File: src/rtl/stage_mem_tap_bank.sv
`default_nettype none
// ============================================================================
// Module   : stage_mem_tap_bank
// Brief    : Per-lane tap-coefficient store with registered read, full/sub-word
//            writes and a valid/ready streaming loader.
// Revision : 1.0 - initial release
// ============================================================================
module stage_mem_tap_bank #(
    parameter  int LANES = 6,
    parameter  int WIDTH = 32,
    parameter  int DEPTH = 4,
    localparam int AW    = $clog2(DEPTH),
    localparam int LW    = (LANES > 1) ? $clog2(LANES) : 1
) (
    input  logic                   clk,
    input  logic                   reset,
    input  logic                   rd_en,
    input  logic [AW-1:0]          rd_addr,
    output logic                   rd_valid,
    output logic [LANES*WIDTH-1:0] rd_data,
    input  logic                   wr_en,
    input  logic [AW-1:0]          wr_addr,
    input  logic [LANES*WIDTH-1:0] wr_data,
    input  logic                   sub_en,
    input  logic [LW-1:0]          sub_lane,
    input  logic [WIDTH-1:0]       sub_data,
    input  logic                   ld_start,
    input  logic                   ld_valid,
    output logic                   ld_ready,
    input  logic [WIDTH-1:0]       ld_data,
    input  logic                   ld_last,
    output logic                   ld_done,
    output logic                   ld_err,
    output logic                   busy
);

    localparam logic [LW-1:0] c_last_lane = LW'(LANES - 1);
    localparam logic [AW-1:0] c_last_addr = AW'(DEPTH - 1);

    typedef enum logic [1:0] {
        ST_IDLE = 2'd0,
        ST_LOAD = 2'd1,
        ST_DONE = 2'd2
    } state_t;

    state_t        r_state, w_state_nxt;
    logic [LW-1:0] r_lane_cnt, w_lane_cnt_nxt;
    logic [AW-1:0] r_addr_cnt, w_addr_cnt_nxt;
    logic          r_err, w_err_nxt;
    logic          r_rd_valid;
    logic          w_hs;
    logic          w_final;
    logic          w_idle;

    assign w_idle  = (r_state == ST_IDLE);
    assign w_hs    = (r_state == ST_LOAD) && ld_valid;
    assign w_final = (r_lane_cnt == c_last_lane) && (r_addr_cnt == c_last_addr);

    always_ff @(posedge clk or negedge reset) begin
        if (!reset) begin
            r_state    <= ST_IDLE;
            r_lane_cnt <= '0;
            r_addr_cnt <= '0;
            r_err      <= 1'b0;
            r_rd_valid <= 1'b0;
        end else begin
            r_state    <= w_state_nxt;
            r_lane_cnt <= w_lane_cnt_nxt;
            r_addr_cnt <= w_addr_cnt_nxt;
            r_err      <= w_err_nxt;
            r_rd_valid <= rd_en;
        end
    end

    always_comb begin
        w_state_nxt    = r_state;
        w_lane_cnt_nxt = r_lane_cnt;
        w_addr_cnt_nxt = r_addr_cnt;
        w_err_nxt      = r_err;
        case (r_state)
            ST_IDLE: begin
                if (ld_start) begin
                    w_state_nxt    = ST_LOAD;
                    w_lane_cnt_nxt = '0;
                    w_addr_cnt_nxt = '0;
                    w_err_nxt      = 1'b0;
                end
            end
            ST_LOAD: begin
                if (w_hs) begin
                    if (w_final) begin
                        w_state_nxt = ST_DONE;
                        w_err_nxt   = r_err | ~ld_last;
                    end else if (ld_last) begin
                        // Early end of frame: stop here, later entries untouched.
                        w_state_nxt = ST_DONE;
                        w_err_nxt   = 1'b1;
                    end else if (r_lane_cnt == c_last_lane) begin
                        w_lane_cnt_nxt = '0;
                        w_addr_cnt_nxt = r_addr_cnt + AW'(1);
                    end else begin
                        w_lane_cnt_nxt = r_lane_cnt + LW'(1);
                    end
                end
            end
            ST_DONE: w_state_nxt = ST_IDLE;
            default: w_state_nxt = ST_IDLE;
        endcase
    end

    assign busy     = (r_state != ST_IDLE);
    assign ld_ready = (r_state == ST_LOAD);
    assign ld_done  = (r_state == ST_DONE);
    assign ld_err   = r_err;
    assign rd_valid = r_rd_valid;

    for (genvar k = 0; k < LANES; k++) begin : g_lane
        logic [WIDTH-1:0] r_mem [DEPTH];
        logic [WIDTH-1:0] r_rd_lane;
        logic             w_sub_hit;
        logic             w_we;
        logic [AW-1:0]    w_waddr;
        logic [WIDTH-1:0] w_wdata;

        assign w_sub_hit = sub_en && (sub_lane == LW'(k));

        // Loader owns the write port while active; host writes only in IDLE.
        always_comb begin
            w_we    = 1'b0;
            w_waddr = wr_addr;
            w_wdata = wr_data[k*WIDTH +: WIDTH];
            if (w_hs) begin
                w_we    = (r_lane_cnt == LW'(k));
                w_waddr = r_addr_cnt;
                w_wdata = ld_data;
            end else if (w_idle) begin
                w_we    = wr_en || w_sub_hit;
                w_wdata = w_sub_hit ? sub_data : wr_data[k*WIDTH +: WIDTH];
            end
        end

        always_ff @(posedge clk) begin
            if (w_we) begin
                r_mem[w_waddr] <= w_wdata;
            end
        end

        always_ff @(posedge clk or negedge reset) begin
            if (!reset) begin
                r_rd_lane <= '0;
            end else if (rd_en) begin
                r_rd_lane <= (w_we && (w_waddr == rd_addr)) ? w_wdata : r_mem[rd_addr];
            end
        end

        assign rd_data[k*WIDTH +: WIDTH] = r_rd_lane;
    end

endmodule
`default_nettype wire

File: config.mk
export PLATFORM = ihp-sg13g2
export DESIGN_NAME = stage_mem_tap_bank
export DESIGN_NICKNAME = d
export VERILOG_FILES = /design/src/rtl/stage_mem_tap_bank.sv
export SDC_FILE = /design/constraint.sdc
export NUM_CORES = 1
export LEC_CHECK = 0
export BUFFER_PORTS_ARGS = -buffer_cell sg13g2_buf_2
export CAP_MARGIN = 20
export CORE_UTILIZATION = 44
export DETAILED_ROUTE_END_ITERATION = 8
export PLACE_DENSITY = 0.65
export SETUP_SLACK_MARGIN = 0.5
export SYNTH_ARGS = -nofsm -noshare
export SYNTH_HDL_FRONTEND = slang
export SYNTH_SLANG_ARGS = --single-unit
File: constraint.sdc
create_clock -name clk -period 2.6 [get_ports clk]
set_input_delay 0.13 -clock clk [delete_from_list [all_inputs] [get_ports clk]]
set_output_delay 0.13 -clock clk [all_outputs]
set_load 0.01 [all_outputs]
==> flow_summary.toml, run 1 <==
[synthesis]
synth_top_area_share_pct = 53.9
seq_area_frac_synth_pct = 53.9
synth_area_sq_um = 88000
ys_warn_count = 1
synthTopCellsByArea = "dfrbpq_1, mux2_1, mux4_1"
syn_inst = 3398
avgSynthCellArea_sq_um = 25.9
synth_top_cell_by_area = "dfrbpq_1"
ys_types = 35
synth_seq_cells = 969

[sta]
fin_crit_sh_pct = 77.3
relSlewSlack_pct = 77.0
worst_pin_slew_ns = 0.577
fin_skew_ns = 0.00967
finalHoldViolations = 0
drv_fanout = 1
rsz0062_at_grt = "yes"
min_period_ns = 2.01
fin_ws_ns = 0.590
tns_ns = 0
fmax_mhz = 497
slew_viol_final = 0
finalSetupViolations = 0

[critical_path]
critPathArrivalTime_ns = 2.30
r2r-end = "g_lane[4].r_rd_lane[12]"
r2r_slack_ns = 0.59
r2r-start = "r_state[0]"
path_max_fanout = 8
critical_path.startpoint_type = "flop"
reg2reg_depth = 10
crit_type = "reg2reg"
cp.required_ns = 2.89
critPathCaptureType = "flop"

[power]
seqPwrFrac_pct = 54.2
internal_power_mw = 48.2
switching_share_pct = 21.3
clock_power_share_pct = 24.2
pwr_density_cell_nw_per_um2 = 582
p_leak_nw = 6610
p_switching_mw = 13.0
worst_ir_drop_vdd_uv = 8460
power_mw = 61.2
comb_power_share_pct = 21.6

[routing]
antenna_left = 0
routed_wl_mm = 224
wl_per_cell_um = 45.5
drt_iter0_markers = 1869
drtPass1Iterations = 5
via_per_inst = 6.33
vias = 31200
drc = 0

[grt]
antenna_found_initial = 0
grt_pass1_vias = 33500
grt_use_total_pct = 12.1
grt_pass1_wl_mm = 306
grt_max_degree = 17
grt_overflow = 0

[floorplanning]
initial_core_util_pct = 44.5
die_y_um = 482
ios = 468
fp-row-count = 117
die_area_sq_um = 233000
taps = 0
coreArea_sq_um = 198000
die_w_um = 482

[clocking]
cts_root_buffer = "buf_16"
tritoncts = "built"
clkLatencyLatePin_ns = 0.41
clk_pin_slew_ns = 0.03
h-tree-depth = 5
numCtsBuffers = 171
clock-sinks = 969
clock_path_buffers = 4

[worst_hold_path]
hold_end = "g_lane[0].r_rd_lane[21]"
hold_path.class = "in2reg"
hold_start = "rd_en"
whs_path_depth = 2

[place]
placed_cell_area_sq_um = 96700
place_congestion = 0.549
pre_cts_slack_ns = 0.347
dp.cells = 4738
hpwl_mm = 173
port_buffers = 467

[layout]
nets = 5198
layout-drive-gt1-share_pct = 19.7
num-fill-cells = 10200
finalInstanceArea_sq_um = 105000
diodes = 0
area_delta_synth_final_pct = 19.4
final_cells = 4933

[job]
drv_cap = 0

[run_status]
status = "finished, violations left"
violations = "fanout limit"
==> power groups by stage <==
| stage | sequential, mW | clock, mW | combinational (mW) |
|---|---|---|---|
| global route | 33.7 | 15.4 | 14.3 |
| finish | 33.2 | 14.8 | 13.2 |
| detailed placement | 33.3 | 0 | 13.2 |
| CTS | 33.2 | 14.8 | 13.3 |
| floorplan | 32.5 | 0 | 9.51 |
| global placement | 33.2 | 0 | 13.0 |
==> worst max-delay path, cell delays in order, from the launching register on <==
cell      delay (ns)
dfrbpq_1        0.21
nor2_1          0.15
buf_1           0.20
nand4_1         0.24
buf_2           0.19
buf_2           0.19
buf_1           0.21
nor3_1          0.15
nor3_2          0.09
mux2_1          0.15
mux2_1          0.11
==> cell type report <==
| type | instances | area [sq um] | area share (%) |
|---|---|---|---|
| clock buffer | 178 | 8070 | 7.68 |
| clock inverter | 1 | 5.44 | 0.00518 |
| inverter | 5 | 27.2 | 0.0259 |
| multi-input combinational | 2066 | 35800 | 34.0 |
| sequential | 969 | 47500 | 45.2 |
| tie | 768 | 5570 | 5.30 |
| timing repair buffer | 946 | 8170 | 7.77 |
==> how the worst max path moves through the flow <==
stage                     from                       to  slack, ns  depth (start not counted)
global placement      ld_valid   g_lane[5].r_mem[3][15]       0.40                          7
global route        r_state[0]  g_lane[3].r_rd_lane[28]       0.49                         10
floorplan           r_state[0]  g_lane[3].r_rd_lane[10]       1.04                         11
CTS                 r_state[0]  g_lane[2].r_rd_lane[15]       0.51                          9
detailed placement    ld_valid   g_lane[5].r_mem[3][15]       0.35                          7
finish              r_state[0]  g_lane[4].r_rd_lane[12]       0.59                         10
==> metrics by stage <==
stage	hold slack, ns	utilization, %
floorplan	0.162	-
global placement	0.291	48.9
detailed placement	0.293	48.9
CTS	0.00184	53.1
global route	0.0236	53.2
finish	0.0814	53.2
==> sequential cells by signal (all words and copies together), names as in the netlist <==
register          flops
g_lane.r_mem        768
g_lane.r_rd_lane    192
r_lane_cnt            3
r_addr_cnt            2
r_state               2
ld_err                1
rd_valid              1
==> cells in the final DEF, fill, tap and decap left out, types with 3 or more instances in the layout <==
master	n
nand2_2	7
buf_2	569
nand2b_1	14
nand3_1	10
a21oi_1	71
nand2_1	71
nor2_1	163
buf_1	352
dlygate4sd3_1	8
nand4_1	8
buf_8	8
and3_1	6
nor3_2	132
dfrbpq_1	969
buf_16	178
nor3_1	145
mux4_1	192
nor2b_1	11
mux2_1	1152
a21oi_2	57
nand2b_2	3
a22oi_1	4
inv_1	6
tiehi	768
buf_4	9
nor2_2	3
o21ai_1	5
==> per-layer routing <==
metal   routed length [um]  track usage, %  share of wire, %
Metal2              110000            27.2                49
Metal3              106000            20.9                47
Metal4                7720           0.771               3.4
Metal5                 585          0.0645              0.26
==> synth_stat cells (all sizes together) <==
cell type,instances
nor4,1
o21ai,5
mux2,1154
nor2b,13
a22oi,4
nor2,166
buf,344
tiehi,1
nand3,10
and2,2
nand2b,17
dlygate4sd1,3
and3,7
nor3,277
dlygate4sd2,10
a21oi,128
xnor2,1
and4,2
nand2,78
inv,5
dfrbpq,969
nand3b,1
mux4,192
nand4,8
==> kinds of logic after synthesis <==
group	share of synthesized area, %
multiplexers	32.1
flip-flops	53.9
other	0.00824
buffers and inverters	5.48
AO/OA/AOI/OAI	1.77
AND/OR/NAND/NOR	6.71
XOR/XNOR	0.0165
==> what timing repair did <==
item                                    CTS  global route
pin swaps                                 0             5
resized for setup                         4            17
setup buffers                             0             8
hold buffers                              8             0
endpoints found under the setup margin   45           441
endpoints found under the hold margin    20             0
cloned                                    0             0
No activity file was read; power rests on OpenSTA's default activity.
==> run 2: changes to the inputs <==
--- a/config.mk
+++ b/config.mk
@@ -5,11 +5,12 @@
 export SDC_FILE = /design/constraint.sdc
 export NUM_CORES = 1
 export LEC_CHECK = 0
+export ABC_AREA = 1
 export BUFFER_PORTS_ARGS = -buffer_cell sg13g2_buf_2
 export CAP_MARGIN = 20
 export CORE_UTILIZATION = 44
 export DETAILED_ROUTE_END_ITERATION = 8
-export PLACE_DENSITY = 0.65
+export PLACE_DENSITY = 0.67
 export SETUP_SLACK_MARGIN = 0.5
 export SYNTH_ARGS = -nofsm -noshare
 export SYNTH_HDL_FRONTEND = slang
==> constraint.sdc (replaced) <==
create_clock -name clk -period 1.8 [get_ports clk]
set_input_delay 0.09 -clock clk [delete_from_list [all_inputs] [get_ports clk]]
set_output_delay 0.09 -clock clk [all_outputs]
set_load 0.01 [all_outputs]
==> flow_summary.toml, run 2 <==
[synthesis]
synth_top_area_share_pct = 49.5
synth-simple-area-share_pct = 20.7
synth_seq_cells = 969
synth_flop_cell = "dfrbpq_1"
syn_inst = 6413
synth_top_cell_by_area = "dfrbpq_1"
synth_common_cells = "a21oi_1, nand2_1, dfrbpq_1"
seq_area_frac_synth_pct = 49.5
ys_warn_count = 1
ys_types = 31
synthTopCellsByArea = "dfrbpq_1, a21oi_1, nand2_1"
yosys.area_share.xor_xnor_pct = 0.0151
synth_comb_area_leader = "simple AND/OR/NAND/NOR gates"
synth.most_common_cell = "a21oi_1"
synthMuxAreaShare_pct = 0.265
avgSynthCellArea_sq_um = 14.9
synth_compound_area_share_pct = 17.3
synth_area_sq_um = 95900

[layout]
largest-register = "g_lane.r_mem"
area_delta_synth_final_pct = 29.3
final_common_cell = "a21oi_1"
final_cells = 8608
nets = 8873
layout-drive-gt1-share_pct = 21.9
top_regs = "g_lane.r_mem (768), g_lane.r_rd_lane (192), r_lane_cnt (3)"
diodes = 0
largest_reg_flops = 768
final_cell_mix = "a21oi_1, dfrbpq_1, nand2_1, tiehi, buf_1"

[clocking]
clk_pin_slew_ns = 0.03
h-tree-depth = 5
clkLatencyLatePin_ns = 0.42
numCtsBuffers = 171
clock-sinks = 969
clock_path_buffers = 4
tritoncts = "built"
cts_root_buffer = "buf_16"

[floorplanning]
fp-row-count = 123
die_y_um = 502
taps = 0
initial_core_util_pct = 44.2
die_area_sq_um = 252000
die_w_um = 502
coreArea_sq_um = 217000
ios = 468

[routing]
drc = 0
antenna_left = 0
metal2Wirelength_mm = 128
via_per_inst = 5.88
wl_per_cell_um = 32.0
drtPass1Iterations = 5
vias = 50600
drt_iter0_markers = 3863
routed_wl_mm = 275
wl_metal3_mm = 123
metal4_length_mm = 23.4

[place]
port_buffers = 467
place_congestion = 0.575
hpwl_mm = 214
dp.cells = 8118

[grt]
antenna_found_initial = 2
grt_pass1_vias = 48300
grt_max_degree = 17
grt_overflow = 0
grt_pass1_wl_mm = 383
grt_use_total_pct = 13.5

[critical_path]
critPathSlowestCell = "dfrbpq_2"
r2r_slack_ns = 0.07
critPathCaptureType = "flop"
cp.required_ns = 2.08
critPathArrivalTime_ns = 2.01
cp-startpoint = "r_state[0]"
path_cells = "nor2_2 > buf_8 > buf_8 > nand3_1 > buf_1 > nand3_1 > buf_1 > nand3_1 > buf_8 > buf_16 > buf_16 > nand2_1 > nand3_1 > nand2_1"
crit_buf_inv = 7
path_depth = 14
crit_top_cell = "nand3_1"
endpoint = "g_lane[4].r_rd_lane[29]"
reg2reg_depth = 14
path_max_fanout = 7
critPathMaxStageDelay_ns = 0.22
r2r-start = "r_state[0]"
critical_path.startpoint_type = "flop"
crit_type = "reg2reg"
r2r-end = "g_lane[4].r_rd_lane[29]"
crit_family = "simple AND/OR/NAND/NOR gates"

[sta]
slew_viol_final = 0
drv_fanout = 1
finalSetupViolations = 0
worst_pin_slew_ns = 0.484
fmax_mhz = 578
rsz0062_at_grt = "yes"
fin_hold_ws_ns = 0.101
fin_skew_ns = 0.0123
finalHoldViolations = 0
min_period_ns = 1.73
relSlewSlack_pct = 80.7
fin_crit_sh_pct = 96.1

[power]
clock_power_share_pct = 23.4
seqPwrFrac_pct = 50.1
switching_share_pct = 26.6
p_switching_mw = 24.5
comb_power_share_pct = 26.5
internal_power_mw = 67.5
worst_ir_drop_vdd_uv = 67900
p_leak_nw = 6740
pwr_density_cell_nw_per_um2 = 742

[run_status]
status = "finished, violations left"
violations = "fanout limit"

[worst_hold_path]
hold_path.class = "in2reg"

[job]
drv_cap = 0
==> run 2: cell count changes after synthesis, moves of 257 or more <==
| cell | change |
|---|---|
| nor2_1 | +551 |
| nand2_2 | +257 |
| nand3_1 | +362 |
| mux2_1 | -1138 |
| a21oi_1 | +1109 |
| nand2_1 | +929 |
| o21ai_1 | +390 |
| inv_1 | +665 |
==> run 2: power by group through the flow <==
stage / clock network (mW) / logic (mW) / registers [mW]
3_5_place_dp: 0 / 20.4 / 46.1
4_1_cts: 21.5 / 22.2 / 46.0
3_3_place_gp: 0 / 19.8 / 45.9
5_1_grt: 22.3 / 26.8 / 46.7
6_report: 21.5 / 24.4 / 46.1
2_1_floorplan: 0 / 13.8 / 45.3
==> run 2: through the flow <==
step	setup slack, ns	TNS, ns	utilization [%]	area, sq um	total power [mW]
after floorplan	0.437	0	-	101000	59.1
after global placement	-0.138	-0.199	49.6	107000	65.7
after detailed placement	-0.126	-1.30	49.6	107000	66.5
after CTS	0.125	0	55.2	120000	89.6
after global routing	-0.00229	-0.00229	57.2	124000	95.8
final	0.0709	0	57.2	124000	92.0
==> run 2: worst min path at each step <==
stage,startpoint,endpoint,slack [ns],cells after the start
floorplan,rd_en,rd_valid,0.12,0
global placement,r_addr_cnt[0],r_addr_cnt[0],0.28,2
detailed placement,g_lane[0].r_rd_lane[12],g_lane[0].r_rd_lane[12],0.28,2
CTS,wr_data[45],g_lane[1].r_mem[3][13],0.0002,5
global route,wr_data[45],g_lane[1].r_mem[3][13],0.001,5
finish,wr_data[45],g_lane[1].r_mem[3][13],0.10,5
==> run 2: worst min-delay path, cell delays in order <==
cell	delay, ns
buf_2	0.06
inv_1	0.04
a21oi_1	0.09
a21oi_2	0.13
a21oi_1	0.08
==> run 2: layout make-up <==
cell class              count  area [sq um]
clock buffers             178          8070
inverters                 691          3920
multi-input cells        4236         37700
clock inverters             1          5.44
tie cells                 768          5570
repair buffers           1765         21200
fillers                 11700         92800
flip-flops and latches    969         47500
==> run 2: kinds of logic (layout without fill, tap and decap cells) <==
group                     Yosys count  count (layout)
buffers and inverters            1207            2635
and+or+nand+nor                  2474            2474
other                               1             768
AOI/OAI and AO/OA                1747            1747
DFF                               969             969
muxes                              14              14
xor gates and xnor gates            1               1
==> run 2: metal layers <==
layer | up-vias | track usage (%) | part of all wire [%]
Metal3 | 2098 | 22.2 | 45
Metal5 | - | 0.171 | 0.51
Metal1 | 25000 | - | -
Metal4 | 64 | 2.06 | 8.5
Metal2 | 23400 | 30.3 | 46
==> run 2: timing repair <==
action | 4_1_cts | 5_1_grt
hold buffers | 15 | 4
pin swaps | 86 | 128
endpoints found under the hold margin | 29 | 5
setup buffers | 150 | 142
resized for setup | 332 | 443
endpoints found under the setup margin | 961 | 970
==> run 3: changes to the inputs <==
--- a/config.mk
+++ b/config.mk
@@ -11,6 +11,7 @@
 export CORE_UTILIZATION = 44
 export DETAILED_ROUTE_END_ITERATION = 8
 export PLACE_DENSITY = 0.67
+export REMOVE_ABC_BUFFERS = 1
 export SETUP_SLACK_MARGIN = 0.5
 export SYNTH_ARGS = -nofsm -noshare
 export SYNTH_HDL_FRONTEND = slang
==> flow_summary.toml, run 3 (synthesis results as in run 2) <==
[run_status]
status = "finished, violations left"
violations = "fanout limit"

[power]
switching_share_pct = 26.5
p_leak_nw = 6670
pwr_density_cell_nw_per_um2 = 732
clock_power_share_pct = 23.2
worst_ir_drop_vdd_uv = 42500
p_switching_mw = 24.6
seqPwrFrac_pct = 49.6
comb_power_share_pct = 27.2
internal_power_mw = 68.4

[sta]
min_period_ns = 1.66
worst_pin_slew_ns = 0.592
rsz0062_at_grt = "yes"
fmax_mhz = 602
fin_ws_ns = 0.139
fin_skew_ns = 0.0229
fin_crit_sh_pct = 92.3
finalHoldViolations = 0
slew_viol_final = 0
drv_fanout = 1
relSlewSlack_pct = 76.4
finalSetupViolations = 0

[grt]
grt_use_total_pct = 13.7
metal4_usage_pct = 1.27
grtUsagemetal3_pct = 23.0
grt_max_degree = 17
grt_pass1_wl_mm = 391
busiest_layer = "Metal2"
grt_overflow = 0
grtUsagemetal2_pct = 31.0
grt_pass1_vias = 49000
antenna_found_initial = 3

[layout]
final_common_cell = "a21oi_1"
num-fill-cells = 11300
largest-register = "g_lane.r_mem"
area_delta_synth_final_pct = 32.5
postLayoutCoreUtil_pct = 58.6
nets = 8918
top_regs = "g_lane.r_mem (768), g_lane.r_rd_lane (192), r_lane_cnt (3)"
layout-drive-gt1-share_pct = 23.6
final_cell_mix = "a21oi_1, dfrbpq_1, nand2_1, tiehi, buf_2"
largest_reg_flops = 768

[clocking]
cts_root_buffer = "buf_16"
clkLatencyLatePin_ns = 0.43
numCtsBuffers = 171
h-tree-depth = 5
clock-sinks = 969
clk_pin_slew_ns = 0.03
tritoncts = "built"
clock_path_buffers = 4

[critical_path]
path_max_fanout = 7
critPathArrivalTime_ns = 1.95
r2r-start = "r_state[0]"
r2r_slack_ns = 0.14
critPathCaptureType = "flop"
cp.required_ns = 2.09
reg2reg_depth = 14
r2r-end = "g_lane[4].r_rd_lane[21]"
critical_path.startpoint_type = "flop"
crit_type = "reg2reg"

[floorplanning]
taps = 0
die_y_um = 502
initial_core_util_pct = 44.2
coreArea_sq_um = 217000
ios = 468
die_area_sq_um = 252000
die_w_um = 502
fp-row-count = 123

[routing]
drtPass1Iterations = 7
wl_per_cell_um = 32.1
antenna_left = 0
drt_iter0_markers = 3808
via_per_inst = 5.86
vias = 50700
drc = 0
routed_wl_mm = 278

[job]
drv_cap = 0

[place]
place_congestion = 0.548
port_buffers = 467
hpwl_mm = 211
pre_cts_slack_ns = -0.0980

[worst_hold_path]
hold_path.class = "in2async"
run 3: changes by cell type in the layout (fill, tap and decap cells not counted), moves of 15 or more:
| cell | change |
|---|---|
| and2_1 | -15 |
| nor2_2 | +21 |
| buf_16 | +29 |
| buf_1 | -100 |
| nor2_1 | -21 |
| buf_8 | +63 |
| dlygate4sd3_1 | +50 |
| and2_2 | +15 |
| nand2_1 | -26 |
| nand2_2 | +26 |
run 3: critical path: stages (launching register included):
cell and delay [ns]:
dfrbpq_2 0.23, buf_1 0.11, inv_4 0.03, nor2_2 0.07
nand3_1 0.12, nand2_2 0.09, nand2_2 0.06, nand2_2 0.06
buf_8 0.09, nand3_1 0.11, buf_8 0.14, buf_16 0.09
nand2_2 0.02, nand3_1 0.21, nand2_1 0.10
run 3: area by class of cell:
cell class	count	area [sq um]	area share [%]
tie cells	768	5570	4.39
clock inverters	1	5.44	0.00429
diodes	2	10.9	0.00857
flip-flops and latches	969	47500	37.4
repair buffers	1810	24100	19.0
inverters	691	3900	3.07
multi-input cells	4236	37900	29.8
clock buffers	178	8070	6.36
run 3: per-layer routing:
metal | share of wire (%) | wire [um]
Metal2 | 47 | 131000
Metal4 | 6.3 | 17600
Metal3 | 46 | 126000
Metal5 | 0.84 | 2330
run 3: what timing repair did:
| action | in CTS | in global routing |
|---|---|---|
| gates resized for setup | 497 | 366 |
| endpoints found under the setup margin | 964 | 971 |
| setup buffers | 93 | 117 |
| hold buffers | 69 | 0 |
| endpoints found under the hold margin | 208 | 0 |
| pin swaps | 78 | 97 |
run 3: power by group through the flow:
stage | clock [mW] | combinational, mW | sequential, mW
after floorplan | 0 | 11.7 | 45.2
after global placement | 0 | 20.4 | 46.0
after detailed placement | 0 | 21.0 | 46.2
after CTS | 21.6 | 23.2 | 46.1
after global routing | 22.4 | 27.6 | 46.8
final | 21.6 | 25.3 | 46.2
run 3: how the worst max path moves through the flow:
stage	cells after the start	end	startpoint	slack (ns)
detailed placement	12	g_lane[1].r_mem[1][28]	r_state[0]	-0.1
global route	15	g_lane[3].r_mem[0][7]	r_state[1]	0.03
finish	14	g_lane[4].r_rd_lane[21]	r_state[0]	0.14
global placement	14	g_lane[3].r_rd_lane[4]	r_state[0]	0.02
CTS	14	g_lane[3].r_rd_lane[21]	r_state[1]	0.17
floorplan	6	g_lane[4].r_mem[1][0]	r_state[0]	-2.54
run 3: through the flow:
stage	std cells	TNS, ns	instance area [sq um]	hold slack, ns	total power [mW]
2_1_floorplan	6664	-1663.38	93600	0.122	56.9
3_3_place_gp	8192	0	110000	0.282	66.3
3_5_place_dp	8195	-1.38	110000	0.284	67.2
4_1_cts	8536	0	123000	0.00111	90.9
5_1_grt	8653	0	127000	0.0250	96.8
6_report	8655	0	127000	0.0703	93.0
